[config.mk]
export PLATFORM = asap7
export DESIGN_NAME = fwd_hazard_ctrl
export DESIGN_NICKNAME = d
export VERILOG_FILES = /design/src/rtl/fwd_hazard_ctrl.sv
export SDC_FILE = /design/constraint.sdc
export NUM_CORES = 1
export LEC_CHECK = 0
export BUFFER_PORTS_ARGS = -buffer_cell BUFx2_ASAP7_75t_R
export CORE_UTILIZATION = 30
export CORNER = WC
export CTS_CLUSTER_DIAMETER = 15
export CTS_CLUSTER_SIZE = 28
export DETAILED_ROUTE_END_ITERATION = 7
export PLACE_DENSITY = 0.54
export SLEW_MARGIN = 20
export SYNTH_ARGS = -nofsm -noshare
export SYNTH_HDL_FRONTEND = slang
export SYNTH_SLANG_ARGS = --single-unit
[constraint.sdc]
# times in ps, capacitances in fF
create_clock -name clk -period 1350 [get_ports clk]
set_clock_uncertainty 20 [all_clocks]
set_input_delay 202.5 -clock clk [delete_from_list [all_inputs] [get_ports clk]]
set_output_delay 202.5 -clock clk [all_outputs]
set_load 1 [all_outputs]
[src/rtl/fwd_hazard_ctrl.sv]
// Operand-forwarding select and load-use hazard control for the 16-bit pipelined core.
// Tracks destination registers of the EX/MEM/WB instructions and registers ALU mux selects into EX.
module fwd_hazard_ctrl #(
    parameter int REG_AW  = 3,
    parameter int R0_ZERO = 1,
    parameter int CNT_W   = 16
) (
    input  logic              clk,
    input  logic              rst,
    input  logic              id_valid,
    input  logic [REG_AW-1:0] id_rs1,
    input  logic [REG_AW-1:0] id_rs2,
    input  logic              id_rs1_used,
    input  logic              id_rs2_used,
    input  logic [REG_AW-1:0] id_rd,
    input  logic              id_we,
    input  logic              id_is_load,
    input  logic              flush,
    output logic              stall,
    output logic [1:0]        fwd_sel1,
    output logic [1:0]        fwd_sel2,
    output logic              ex_valid,
    output logic [CNT_W-1:0]  stall_cycles
);

    localparam logic [1:0] SEL_RF  = 2'd0;
    localparam logic [1:0] SEL_MEM = 2'd1;
    localparam logic [1:0] SEL_WB  = 2'd2;

    // EX stage record
    logic              vld_p0;
    logic [REG_AW-1:0] rd_p0;
    logic              we_p0;
    logic              load_p0;

    // MEM stage record
    logic              vld_p1;
    logic [REG_AW-1:0] rd_p1;
    logic              we_p1;
    logic              load_p1;

    // WB stage record
    logic              vld_p2;
    logic [REG_AW-1:0] rd_p2;
    logic              we_p2;

    logic       hit_ex1, hit_ex2, hit_mem1, hit_mem2;
    logic       load_hit;
    logic       capture;
    logic [1:0] sel1_next, sel2_next;

    function automatic logic is_zero_reg(input logic [REG_AW-1:0] r);
        return (R0_ZERO != 0) && (r == '0);
    endfunction

    function automatic logic src_hit(input logic used, input logic vld, input logic we,
                                     input logic [REG_AW-1:0] rd, input logic [REG_AW-1:0] rs);
        return used && vld && we && (rd == rs) && !is_zero_reg(rs);
    endfunction

    // EX producer is younger, so it wins; a load in EX cannot forward and is handled by the stall.
    function automatic logic [1:0] pick_sel(input logic hit_ex, input logic ex_load, input logic hit_mem);
        if (hit_ex && !ex_load) return SEL_MEM;
        if (hit_mem)            return SEL_WB;
        return SEL_RF;
    endfunction

    function automatic logic [CNT_W-1:0] sat_inc(input logic [CNT_W-1:0] v);
        if (&v) return v;
        return v + {{(CNT_W-1){1'b0}}, 1'b1};
    endfunction

    always_comb begin
        hit_ex1   = src_hit(id_rs1_used, vld_p0, we_p0, rd_p0, id_rs1);
        hit_ex2   = src_hit(id_rs2_used, vld_p0, we_p0, rd_p0, id_rs2);
        hit_mem1  = src_hit(id_rs1_used, vld_p1, we_p1, rd_p1, id_rs1);
        hit_mem2  = src_hit(id_rs2_used, vld_p1, we_p1, rd_p1, id_rs2);
        load_hit  = (hit_ex1 || hit_ex2) && load_p0;
        stall     = id_valid && !flush && load_hit;
        capture   = id_valid && !flush && !load_hit;
        sel1_next = pick_sel(hit_ex1, load_p0, hit_mem1);
        sel2_next = pick_sel(hit_ex2, load_p0, hit_mem2);
    end

    // Decode -> EX capture; bubbles carry no write so they never match
    always_ff @(posedge clk or posedge rst) begin
        if (rst) begin
            vld_p0   <= 1'b0;
            rd_p0    <= '0;
            we_p0    <= 1'b0;
            load_p0  <= 1'b0;
            fwd_sel1 <= SEL_RF;
            fwd_sel2 <= SEL_RF;
        end else if (capture) begin
            vld_p0   <= 1'b1;
            rd_p0    <= id_rd;
            we_p0    <= id_we;
            load_p0  <= id_is_load;
            fwd_sel1 <= sel1_next;
            fwd_sel2 <= sel2_next;
        end else begin
            vld_p0   <= 1'b0;
            we_p0    <= 1'b0;
            load_p0  <= 1'b0;
            fwd_sel1 <= SEL_RF;
            fwd_sel2 <= SEL_RF;
        end
    end

    // EX -> MEM -> WB, never back-pressured
    always_ff @(posedge clk or posedge rst) begin
        if (rst) begin
            vld_p1  <= 1'b0;
            rd_p1   <= '0;
            we_p1   <= 1'b0;
            load_p1 <= 1'b0;
            vld_p2  <= 1'b0;
            rd_p2   <= '0;
            we_p2   <= 1'b0;
        end else begin
            vld_p1  <= vld_p0;
            rd_p1   <= rd_p0;
            we_p1   <= we_p0;
            load_p1 <= load_p0;
            vld_p2  <= vld_p1;
            rd_p2   <= rd_p1;
            we_p2   <= we_p1;
        end
    end

    always_ff @(posedge clk or posedge rst) begin
        if (rst) begin
            stall_cycles <= '0;
        end else if (stall) begin
            stall_cycles <= sat_inc(stall_cycles);
        end
    end

    assign ex_valid = vld_p0;

    // WB writes go through the register file, so the WB record and MEM load flag need no select logic.
    logic unused_wb;
    assign unused_wb = ^{vld_p2, rd_p2, we_p2, load_p1};

endmodule

* Word level (Yosys, flattened, before mapping)
Cells that the tools add are included. W data, S select, Z words.
Cells by class: reductions and logical operators 32, equal/unequal tests 5, mux-type cells 22, add/sub/neg operators 1
Operator list (number):
- $logic_and A1 B1 Y1 | 22
- $mux W2 | 10
- $add A16 B1 Y16 const B | 1
- $mux W16 | 1
- $reduce_and A16 Y1 | 1
- $eq A3 B3 Y1 | 4
- $mux W1 | 11
- $logic_not A3 Y1 | 2
- $logic_not A1 Y1 | 5
- $ne A2 B2 Y1 const B | 1
- $reduce_and A2 Y1 | 1
- $logic_or A1 B1 Y1 | 1
Storage, ports and cells: word-level logic and storage cells 70, input port bits 17, register bits 31, output and inout bits 22

* Longest topological paths before layout
Gate-level depths: netlist of the first run.
depth after elaboration 10, gate-level depth with buffers 7, mapped depth without buffers 7

* Least setup slack after synthesis of the first run
OpenSTA, ideal clock, no wires.
kind input -> output, start input id_rs1[2], end output stall, cell stages on the path 5, setup slack 730.6 ps, path buffers 0, arrival time 396.9 ps, required time 1127.5 ps, cells stage by stage XOR2x2 AND3x1 OR3x1 AO22x1 AND3x1
Between the ends: longest elaborated chain between the ends 6, elaborated cells on any way between the ends 8, those cells by class eq/ne: 1; reduce/logical: 7
Ends and longest elaborated chain:
- start: declaration | RTL line 11 | input logic [REG_AW-1:0] id_rs1,
- $eq A3 B3 Y1 / $logic_not A3 Y1 (equally long branches) | RTL line 58, 53
- $logic_and A1 B1 Y1 / $logic_not A1 Y1 (equally long branches) | RTL line 58 | return used && vld && we && (rd == rs) && !is_zero_reg(rs);
- $logic_and A1 B1 Y1 * | RTL line 58
- $logic_or A1 B1 Y1 * | RTL line 78 | load_hit = (hit_ex1 || hit_ex2) && load_p0;
- $logic_and A1 B1 Y1 * | RTL line 78
- $logic_and A1 B1 Y1 * | RTL line 79 | stall = id_valid && !flush && load_hit;
- end: declaration | RTL line 19 | output logic stall,
Mark *: on every way between the ends. The rest lies on a longest branch, timed or not.

* Final worst setup path of the first run
Ends and elaborated chain as after synthesis.

==> impl_metrics.ini, run 1 <==
[placed_design]
place_area_um2 = 30.8
gp_congestion = 0.526
place_inst = 302
port_buffers = 38
dp_hpwl_um = 355

[clocking]
postCtsResizedCells = 0
ctsHoldBuffers = 0
post-cts-setup-buffer-count = 0
clockRootBuffer = BUFx2
cts_tree = built
clock_path_buffers = 2
clk_pin_slew_ps = 45
cts_buffers = 5
clock-sinks = 31
clk_latency_ps = 75
cts-htree-levels = 2

[synthesis]
synth_top_area_frac = 0.469
avgSynthCellArea_um2 = 0.146
synth-seq-cells = 31
yosysMostFrequentCell = INVx1
ys_top_cells_by_count = INVx1, DFFASRHQNx1, OR3x1
syn_inst = 171
netlist_area_um2 = 25.0
synthTopCellsByArea = DFFASRHQNx1, INVx1, OR3x1
synth_ff_type = DFFASRHQNx1
yosysSeqAreaShare = 0.469
async_reset_ff_frac = 1.00
yosysWarnings = 1
synth_top_cell_by_area = DFFASRHQNx1
ys_types = 30

[worst_setup_path]
reg2reg_depth = 6
worstPathCellList = BUFx2, XOR2x2, AND3x1, OR3x1, AO22x1, AND3x1, BUFx2
cpLargestDelayFamily = simple AND/OR/NAND/NOR gates
worst-path-max-fanout = 4
crit_type = in -> out
cp_slowest_cell = XOR2x2
cp.arrival_ps = 471
crit_buf_inv = 2
slowest_delay_ps = 51
startpoint_type = input pin
end_kind = primary output
crit_cells = 7
required_ps = 1128

[timing]
slew_viol_final = 0
relSlewSlack = 0.330
fin_hold_ws_ps = 58.2
fin_tns_setup_ps = 0
finalCritPeriodShare = 0.514
min_period_ps = 694
rsz0062_at_grt = false
clock.fmax_mhz = 1440
hold_viol = 0
max_slew.worst_pin.slew_ps = 215
setup_viol = 0

[floorplan]
die_area_um2 = 124
io_pins = 39
die_x_um = 11.1
fp.coreArea_um2 = 80.8
num_rows = 33
die_h_um = 11.1
start_util = 0.310

[grt]
grt_pass1_vias = 1676
grt-ovfl-total = 0
grt_pass1_wl_um = 759
grt_usage = 0.0488
grt_start_max_net_pins = 32

[routing]
post-route-drc-count = 0
wl_m4_um = 39
vias = 1753
routed_wl_um = 472
wl_m3_um = 213
avgRoutedWirePerCell_um = 1.51
first_pass_iters = 3
ant_nets = 0
drt-initial-drc-count = 38
wl_m2_um = 193
vias_per_cell = 5.62

[power]
power_mw = 0.0366
internal-power_mw = 0.0253
p_per_area_nw_per_um2 = 1150
p_switching_mw = 0.0110
clockPowerShare = 0.395
leakage_nw = 322
switching_share = 0.299
comb_power_share = 0.170
power.share.sequential = 0.436
ir_worst_vdd_v = 0.000386

[final_layout]
fin_area_um2 = 31.9
multi_input_area_um2 = 11.3
final_cells = 312
fillCellCount = 430
antenna_cells = 0
drive_gt1_frac = 0.337
seqCellArea_um2 = 11.8
fin_nets = 262
area_delta_synth_final_pct = 27.2

[worst_hold_path]
min_path_type = reg -> reg
hold_depth = 1

[flow_run]
maxCapViolations = 0

[status]
run_status = complete, no violations
## flip-flops by register name, indices dropped and copies added, names as in the netlist
name / flops
ex_valid: 1
we_p1: 1
fwd_sel1: 2
load_p0: 1
rd_p1: 3
rd_p0: 3
we_p0: 1
vld_p1: 1
fwd_sel2: 2
stall_cycles: 16
## per-stage QoR
step	setup slack [ps]	util
after detailed placement	654	0.381
after floorplan	731	-
final	656	0.394
after global placement	657	0.381
after CTS	654	0.391
after global routing	645	0.394
## power by group through the flow
stage | Sequential (mW) | Clock (mW) | Combinational, mW
finish | 0.0159 | 0.0144 | 0.00620
global route | 0.0160 | 0.0153 | 0.00658
CTS | 0.0161 | 0.0147 | 0.00596
detailed placement | 0.0165 | 0 | 0.00596
global placement | 0.0165 | 0 | 0.00594
floorplan | 0.0162 | 0 | 0.00479
## per-layer routing
metal,vias to the layer above,track usage,part of all wire
M5,0,0.0231,0.053
M4,24,0.0206,0.083
M1,673,-,-
M2,965,0.108,0.41
M3,91,0.0889,0.45
M7,-,0,0
M6,0,0,0
## worst paths after layout
kind,start,endpoint,slack (ps)
min reg2reg,we_p0,we_p1,58
min,we_p0,we_p1,58
min in group asynchronous,rst,we_p1,150
max,id_rs1[2],stall,656
max in group asynchronous,rst,stall_cycles[0],1104
max reg2reg,stall_cycles[8],stall_cycles[6],808
## cells by family after synthesis
| group | after synthesis | synth area share |
|---|---|---|
| AND/OR/NAND/NOR | 62 | 0.241 |
| AO/OA/AOI/OAI | 16 | 0.0722 |
| other | 1 | 0.00175 |
| flip-flops | 31 | 0.469 |
| buffers and inverters | 40 | 0.0774 |
| XOR/XNOR | 21 | 0.139 |
## placed cells by master (no fill, tap or decap), types with 2 or more instances in the layout
master       synthesis  layout
XNOR2x2              6       6
AND5x1               2       2
NAND2x1              6       6
OR4x1                5       5
OA211x2              3       3
AOI22x1              2       2
XOR2x2               8       8
OR4x2                2       2
AND3x1               7       7
NOR2x1               5       5
AND4x1               5       5
BUFx6f               1       2
OR5x1                5       5
INVx1               35      34
BUFx2                2      44
XNOR2x1              7       7
INVx2                2       3
AND2x2               4       4
AO21x1               3       3
OA21x2               3       3
AOI21x1              3       3
DFFASRHQNx1         31      31
BUFx8                0       2
OR2x4                2       2
TIEHIx1              1      31
OR3x1               15      15
AND4x2               2       2
## cell type report
cell class                 count  share of cell area
clock buffer                   8              0.0247
inverter                      37              0.0522
multi-input combinational     99               0.355
sequential                    31               0.369
tap                           66              0.0604
tie                           31              0.0426
timing repair buffer          40              0.0961
Note: power is estimated with default switching activity, not from simulation.
==> run 2, diff against run 1 <==
ABC_AREA = 1   (was not set)
PLACE_DENSITY = 0.55   (was 0.54)
clock period = 570 ps   (was 1350 ps; I/O delays follow)
==> impl_metrics.ini, run 2 <==
[worst_setup_path]
worst-path-max-fanout = 6
r2r_slack_ps = 65
startpoint_type = flip-flop
reg2reg_depth = 9
required_ps = 465
end_kind = primary output
r2r-end = stall_cycles[3]
crit_type = reg -> out
reg2reg_from = rd_p0[1]
cp.arrival_ps = 424

[clocking]
clk_pin_slew_ps = 50
clk_latency_ps = 76
cts_tree = built
clock_path_buffers = 2
clock-sinks = 31
cts-htree-levels = 2
clockRootBuffer = BUFx2
cts_buffers = 5

[floorplan]
num_rows = 37
die_x_um = 12.1
fp.coreArea_um2 = 100
start_util = 0.304
die_area_um2 = 146
io_pins = 39
die_h_um = 12.1

[flow_run]
maxCapViolations = 0

[final_layout]
antenna_cells = 0
area_delta_synth_final_pct = 24.9
post-route-util = 0.379
fin_nets = 316
layout_commonest_cell = BUFx2
largest_register = stall_cycles
largest_reg_flops = 16
reg_top3 = stall_cycles: 16 flops, rd_p0: 3 flops, rd_p1: 3 flops
fillCellCount = 513
drive_gt1_frac = 0.330
most-common-layout-cells = BUFx2, INVx1, DFFASRHQNx1, TIEHIx1

[status]
run_status = complete, no violations

[timing]
fin_hold_ws_ps = 11.5
clock.fmax_mhz = 1890
min_period_ps = 529
setup_viol = 0
fin_tns_setup_ps = 0
slew_viol_final = 0
max_slew.worst_pin.slew_ps = 209
hold_viol = 0
rsz0062_at_grt = false
finalCritPeriodShare = 0.928
relSlewSlack = 0.347

[synthesis]
netlist_area_um2 = 30.5
yosysWarnings = 1
avgSynthCellArea_um2 = 0.142
synth_top_cell_by_area = DFFASRHQNx1
ys_top_cells_by_count = INVx1, DFFASRHQNx1, NOR2x1, OAI21x1, NAND2x1
syn_inst = 214
yosysSeqAreaShare = 0.386
ys_types = 25
async_reset_ff_frac = 1.00
synth_ff_type = DFFASRHQNx1
synth_top_area_frac = 0.386
yosysMostFrequentCell = INVx1
synth-seq-cells = 31
synthTopCellsByArea = DFFASRHQNx1, OAI21x1, XOR2x2

[routing]
first_pass_iters = 3
wl_m2_um = 214
vias = 1930
ant_nets = 0
vias_per_cell = 5.16
wl_m4_um = 25
avgRoutedWirePerCell_um = 1.46
drt-initial-drc-count = 27
routed_wl_um = 545
post-route-drc-count = 0
wl_m3_um = 277

[grt]
grt_start_max_net_pins = 32
grt-ovfl-total = 0
grt_pass1_vias = 1924
grt_usage = 0.0486
grt_pass1_wl_um = 917

[worst_hold_path]
hold_end = we_p0
hold_depth = 2
hold_start = id_we
min_path_type = in -> reg

[placed_design]
gp_congestion = 0.538
dp_hpwl_um = 432
port_buffers = 38

[power]
p_per_area_nw_per_um2 = 2410
leakage_nw = 389
ir_worst_vdd_v = 0.000785
-- run 2: worst max-delay path by stage --
stage	from	to
after floorplan	stall_cycles[0]	stall_cycles[0]
after global placement	rd_p0[0]	stall_cycles[3]
after detailed placement	rd_p0[0]	stall_cycles[3]
after CTS	rd_p0[1]	stall
after global routing	rd_p0[2]	stall
final	rd_p0[0]	stall
-- run 2: layout make-up --
| class | instances | area (um^2) | area share |
|---|---|---|---|
| Clock buffer | 7 | 0.744 | 0.0195 |
| Multi-Input combinational cell | 136 | 16.2 | 0.425 |
| Sequential cell | 31 | 11.8 | 0.309 |
| Inverter | 43 | 2.06 | 0.0540 |
| Tap cell | 74 | 2.16 | 0.0567 |
| Clock inverter | 1 | 0.0729 | 0.00192 |
| Timing Repair Buffer | 51 | 3.73 | 0.0981 |
| Tie cell | 31 | 1.36 | 0.0356 |
-- run 2: routing by layer --
layer / vias to the layer above / GRT usage / part of all wire
M4: 30 / 0.0141 / 0.046
M2: 1039 / 0.104 / 0.39
M1: 787 / - / -
M7: - / 0 / 0
M6: 0 / 0 / 0
M3: 74 / 0.0996 / 0.51
M5: 0 / 0.0207 / 0.050
-- run 2: timing repair --
action | 4_1_cts | 5_1_grt
setup buffers | 5 | 6
hold buffers | 0 | 1
setup endpoints to repair | 1 | 1
hold endpoints to repair | 0 | 1
resized for setup | 0 | 0
-- run 2: cell families after synthesis --
logic type             count (synthesis)  share of synthesized area
buffers and inverters                 46                     0.0814
other                                  1                    0.00144
XOR/XNOR                              23                      0.123
AND/OR/NAND/NOR                       77                      0.272
AO/OA/AOI/OAI                         36                      0.137
flip-flops                            31                      0.386
-- run 2: power breakdown --
| part | internal (mW) | leakage [nW] | switching [mW] |
|---|---|---|---|
| Combinational | 0.00919 | 312 | 0.0108 |
| Clock | 0.0179 | 13.3 | 0.0178 |
| Sequential | 0.0341 | 64.0 | 0.00146 |
-- run 2: critical path, stage by stage, from the launching register on --
cell and delay (ps):
DFFASRHQNx1 94, BUFx3 43, XOR2x2 45, NAND3x1 24, NOR2x1 27, OAI21x1 40, NOR2x2 34, BUFx2 38
-- run 2: through the flow --
step	power, mW	setup WS (ps)	cell area [um^2]	instances
after floorplan	0.0527	126	31.8	244
after global placement	0.0557	69.1	36.3	354
after detailed placement	0.0557	62.6	36.3	354
after CTS	0.0923	13.5	37.5	367
after global routing	0.0957	19.3	38.1	374
final	0.0916	40.9	38.1	374
==> run 3, diff against run 2 <==
GPL_TIMING_DRIVEN = 0   (was not set)
==> impl_metrics.ini, run 3 (synthesis results as in run 2) <==
[status]
run_status = complete, no violations

[timing]
fin_hold_ws_ps = 9.43
clock.fmax_mhz = 1870
slew_viol_final = 0
finalWorstSetupSlack_ps = 36.2
max_slew.worst_pin.slew_ps = 120
hold_viol = 0
setup_viol = 0
min_period_ps = 534
relSlewSlack = 0.625
rsz0062_at_grt = false
finalCritPeriodShare = 0.937
fin_tns_setup_ps = 0

[clocking]
clock-sinks = 31
clockRootBuffer = BUFx2
cts-htree-levels = 2
postCtsResizedCells = 0
clk_pin_slew_ps = 45
clk_latency_ps = 74
cts_tree = built
cts_buffers = 5
clock_path_buffers = 2

[routing]
vias = 1901
wl_m2_um = 216
drt-initial-drc-count = 31
first_pass_iters = 2
routed_wl_um = 532
wl_m4_um = 24
wl_m3_um = 264
avgRoutedWirePerCell_um = 1.43
ant_nets = 0
post-route-drc-count = 0
vias_per_cell = 5.11

[worst_setup_path]
end_kind = primary output
reg2reg_depth = 7
worst-path-max-fanout = 6
cpLargestDelayFamily = flip-flops
crit_type = reg -> out
r2r-end = stall_cycles[11]
cp_slowest_cell = DFFASRHQNx1
startpoint_type = flip-flop
slowest_delay_ps = 100
crit_buf_inv = 2
reg2reg_from = stall_cycles[0]
worstPathCellList = BUFx6f, XOR2x2, NAND3x1, NOR2x1, OAI21x1, NOR2x2, BUFx2
cp.arrival_ps = 428
r2r_slack_ps = 86
required_ps = 465

[floorplan]
die_area_um2 = 146
num_rows = 37
start_util = 0.304
fp.coreArea_um2 = 100
die_h_um = 12.1
die_x_um = 12.1
io_pins = 39

[final_layout]
post-route-util = 0.382
final_cells = 372
fin_nets = 315
reg_top3 = stall_cycles: 16 flops, rd_p0: 3 flops, rd_p1: 3 flops
area_delta_synth_final_pct = 25.8
largest_reg_flops = 16
antenna_cells = 0
largest_register = stall_cycles
drive_gt1_frac = 0.326
fin_area_um2 = 38.3
layout_commonest_cell = BUFx2
most-common-layout-cells = BUFx2, INVx1, DFFASRHQNx1, TIEHIx1
fillCellCount = 535

[placed_design]
place_area_um2 = 37.1
place_inst = 358
gp_congestion = 0.515
port_buffers = 38
dp_hpwl_um = 433
pre_cts_slack_ps = 81.0

[grt]
grt_pass1_wl_um = 885
grt_start_max_net_pins = 15
grt_usage = 0.0473
grt-ovfl-total = 0
grt_pass1_vias = 1881

[power]
comb_power_share = 0.230
p_per_area_nw_per_um2 = 2340
switching_share = 0.316
power.share.sequential = 0.396
clockPowerShare = 0.374
power_mw = 0.0898
leakage_nw = 398
ir_worst_vdd_v = 0.000784
internal-power_mw = 0.0611
p_switching_mw = 0.0283

[worst_hold_path]
hold_start = id_is_load
hold_depth = 2
min_path_type = in -> reg
hold_end = load_p0

[flow_run]
maxCapViolations = 0
run 3: cell types whose count changed in the layout (fill, tap and decap cells not counted), sizes merged:
cell | previous run | this run
BUF | 58 | 57
INV | 44 | 43
run 3: worst register-to-register path: stages, from the launching register on:
cell and delay (ps):
DFFASRHQNx1 129, NOR3x1 62, NAND3x2 36, NOR2x2 49
NAND3x2 39, NAND3x2 68, INVx3 33, OAI21x1 22
run 3: power groups by stage:
stage | logic, mW | clock network, mW | registers [mW]
2_1_floorplan | 0.0162 | 0 | 0.0365
3_3_place_gp | 0.0197 | 0 | 0.0367
3_5_place_dp | 0.0205 | 0 | 0.0367
4_1_cts | 0.0206 | 0.0349 | 0.0357
5_1_grt | 0.0219 | 0.0365 | 0.0356
6_report | 0.0207 | 0.0336 | 0.0355
run 3: worst max-delay path by stage:
stage,startpoint,end,cells past startpoint
CTS,rd_p0[1],stall,6
finish,rd_p0[2],stall,7
floorplan,stall_cycles[0],stall_cycles[0],6
detailed placement,stall_cycles[0],stall_cycles[11],7
global placement,stall_cycles[0],stall_cycles[11],7
global route,rd_p0[2],stall,7
run 3: timing repair:
item,in CTS,in global routing
hold endpoints to repair,6,0
hold buffers,1,0
setup endpoints to repair,0,1
setup buffers,0,6
run 3: per-layer routing:
metal | vias up | share of wire | track usage
M1 | 785 | - | -
M2 | 1027 | 0.41 | 0.101
M3 | 60 | 0.50 | 0.0980
M4 | 29 | 0.045 | 0.0135
M5 | 0 | 0.049 | 0.0190
M6 | 0 | 0 | 0
M7 | - | 0 | 0
run 3: cell type report:
type                       instances  area (um^2)  share of cell area
buffer                             3        0.437              0.0114
clock buffer                       7        0.744              0.0194
inverter                          43         2.06              0.0537
multi-input combinational        136         16.2               0.422
sequential                        31         11.8               0.307
tap                               74         2.16              0.0563
tie                               31         1.36              0.0354
timing repair buffer              47         3.63              0.0947
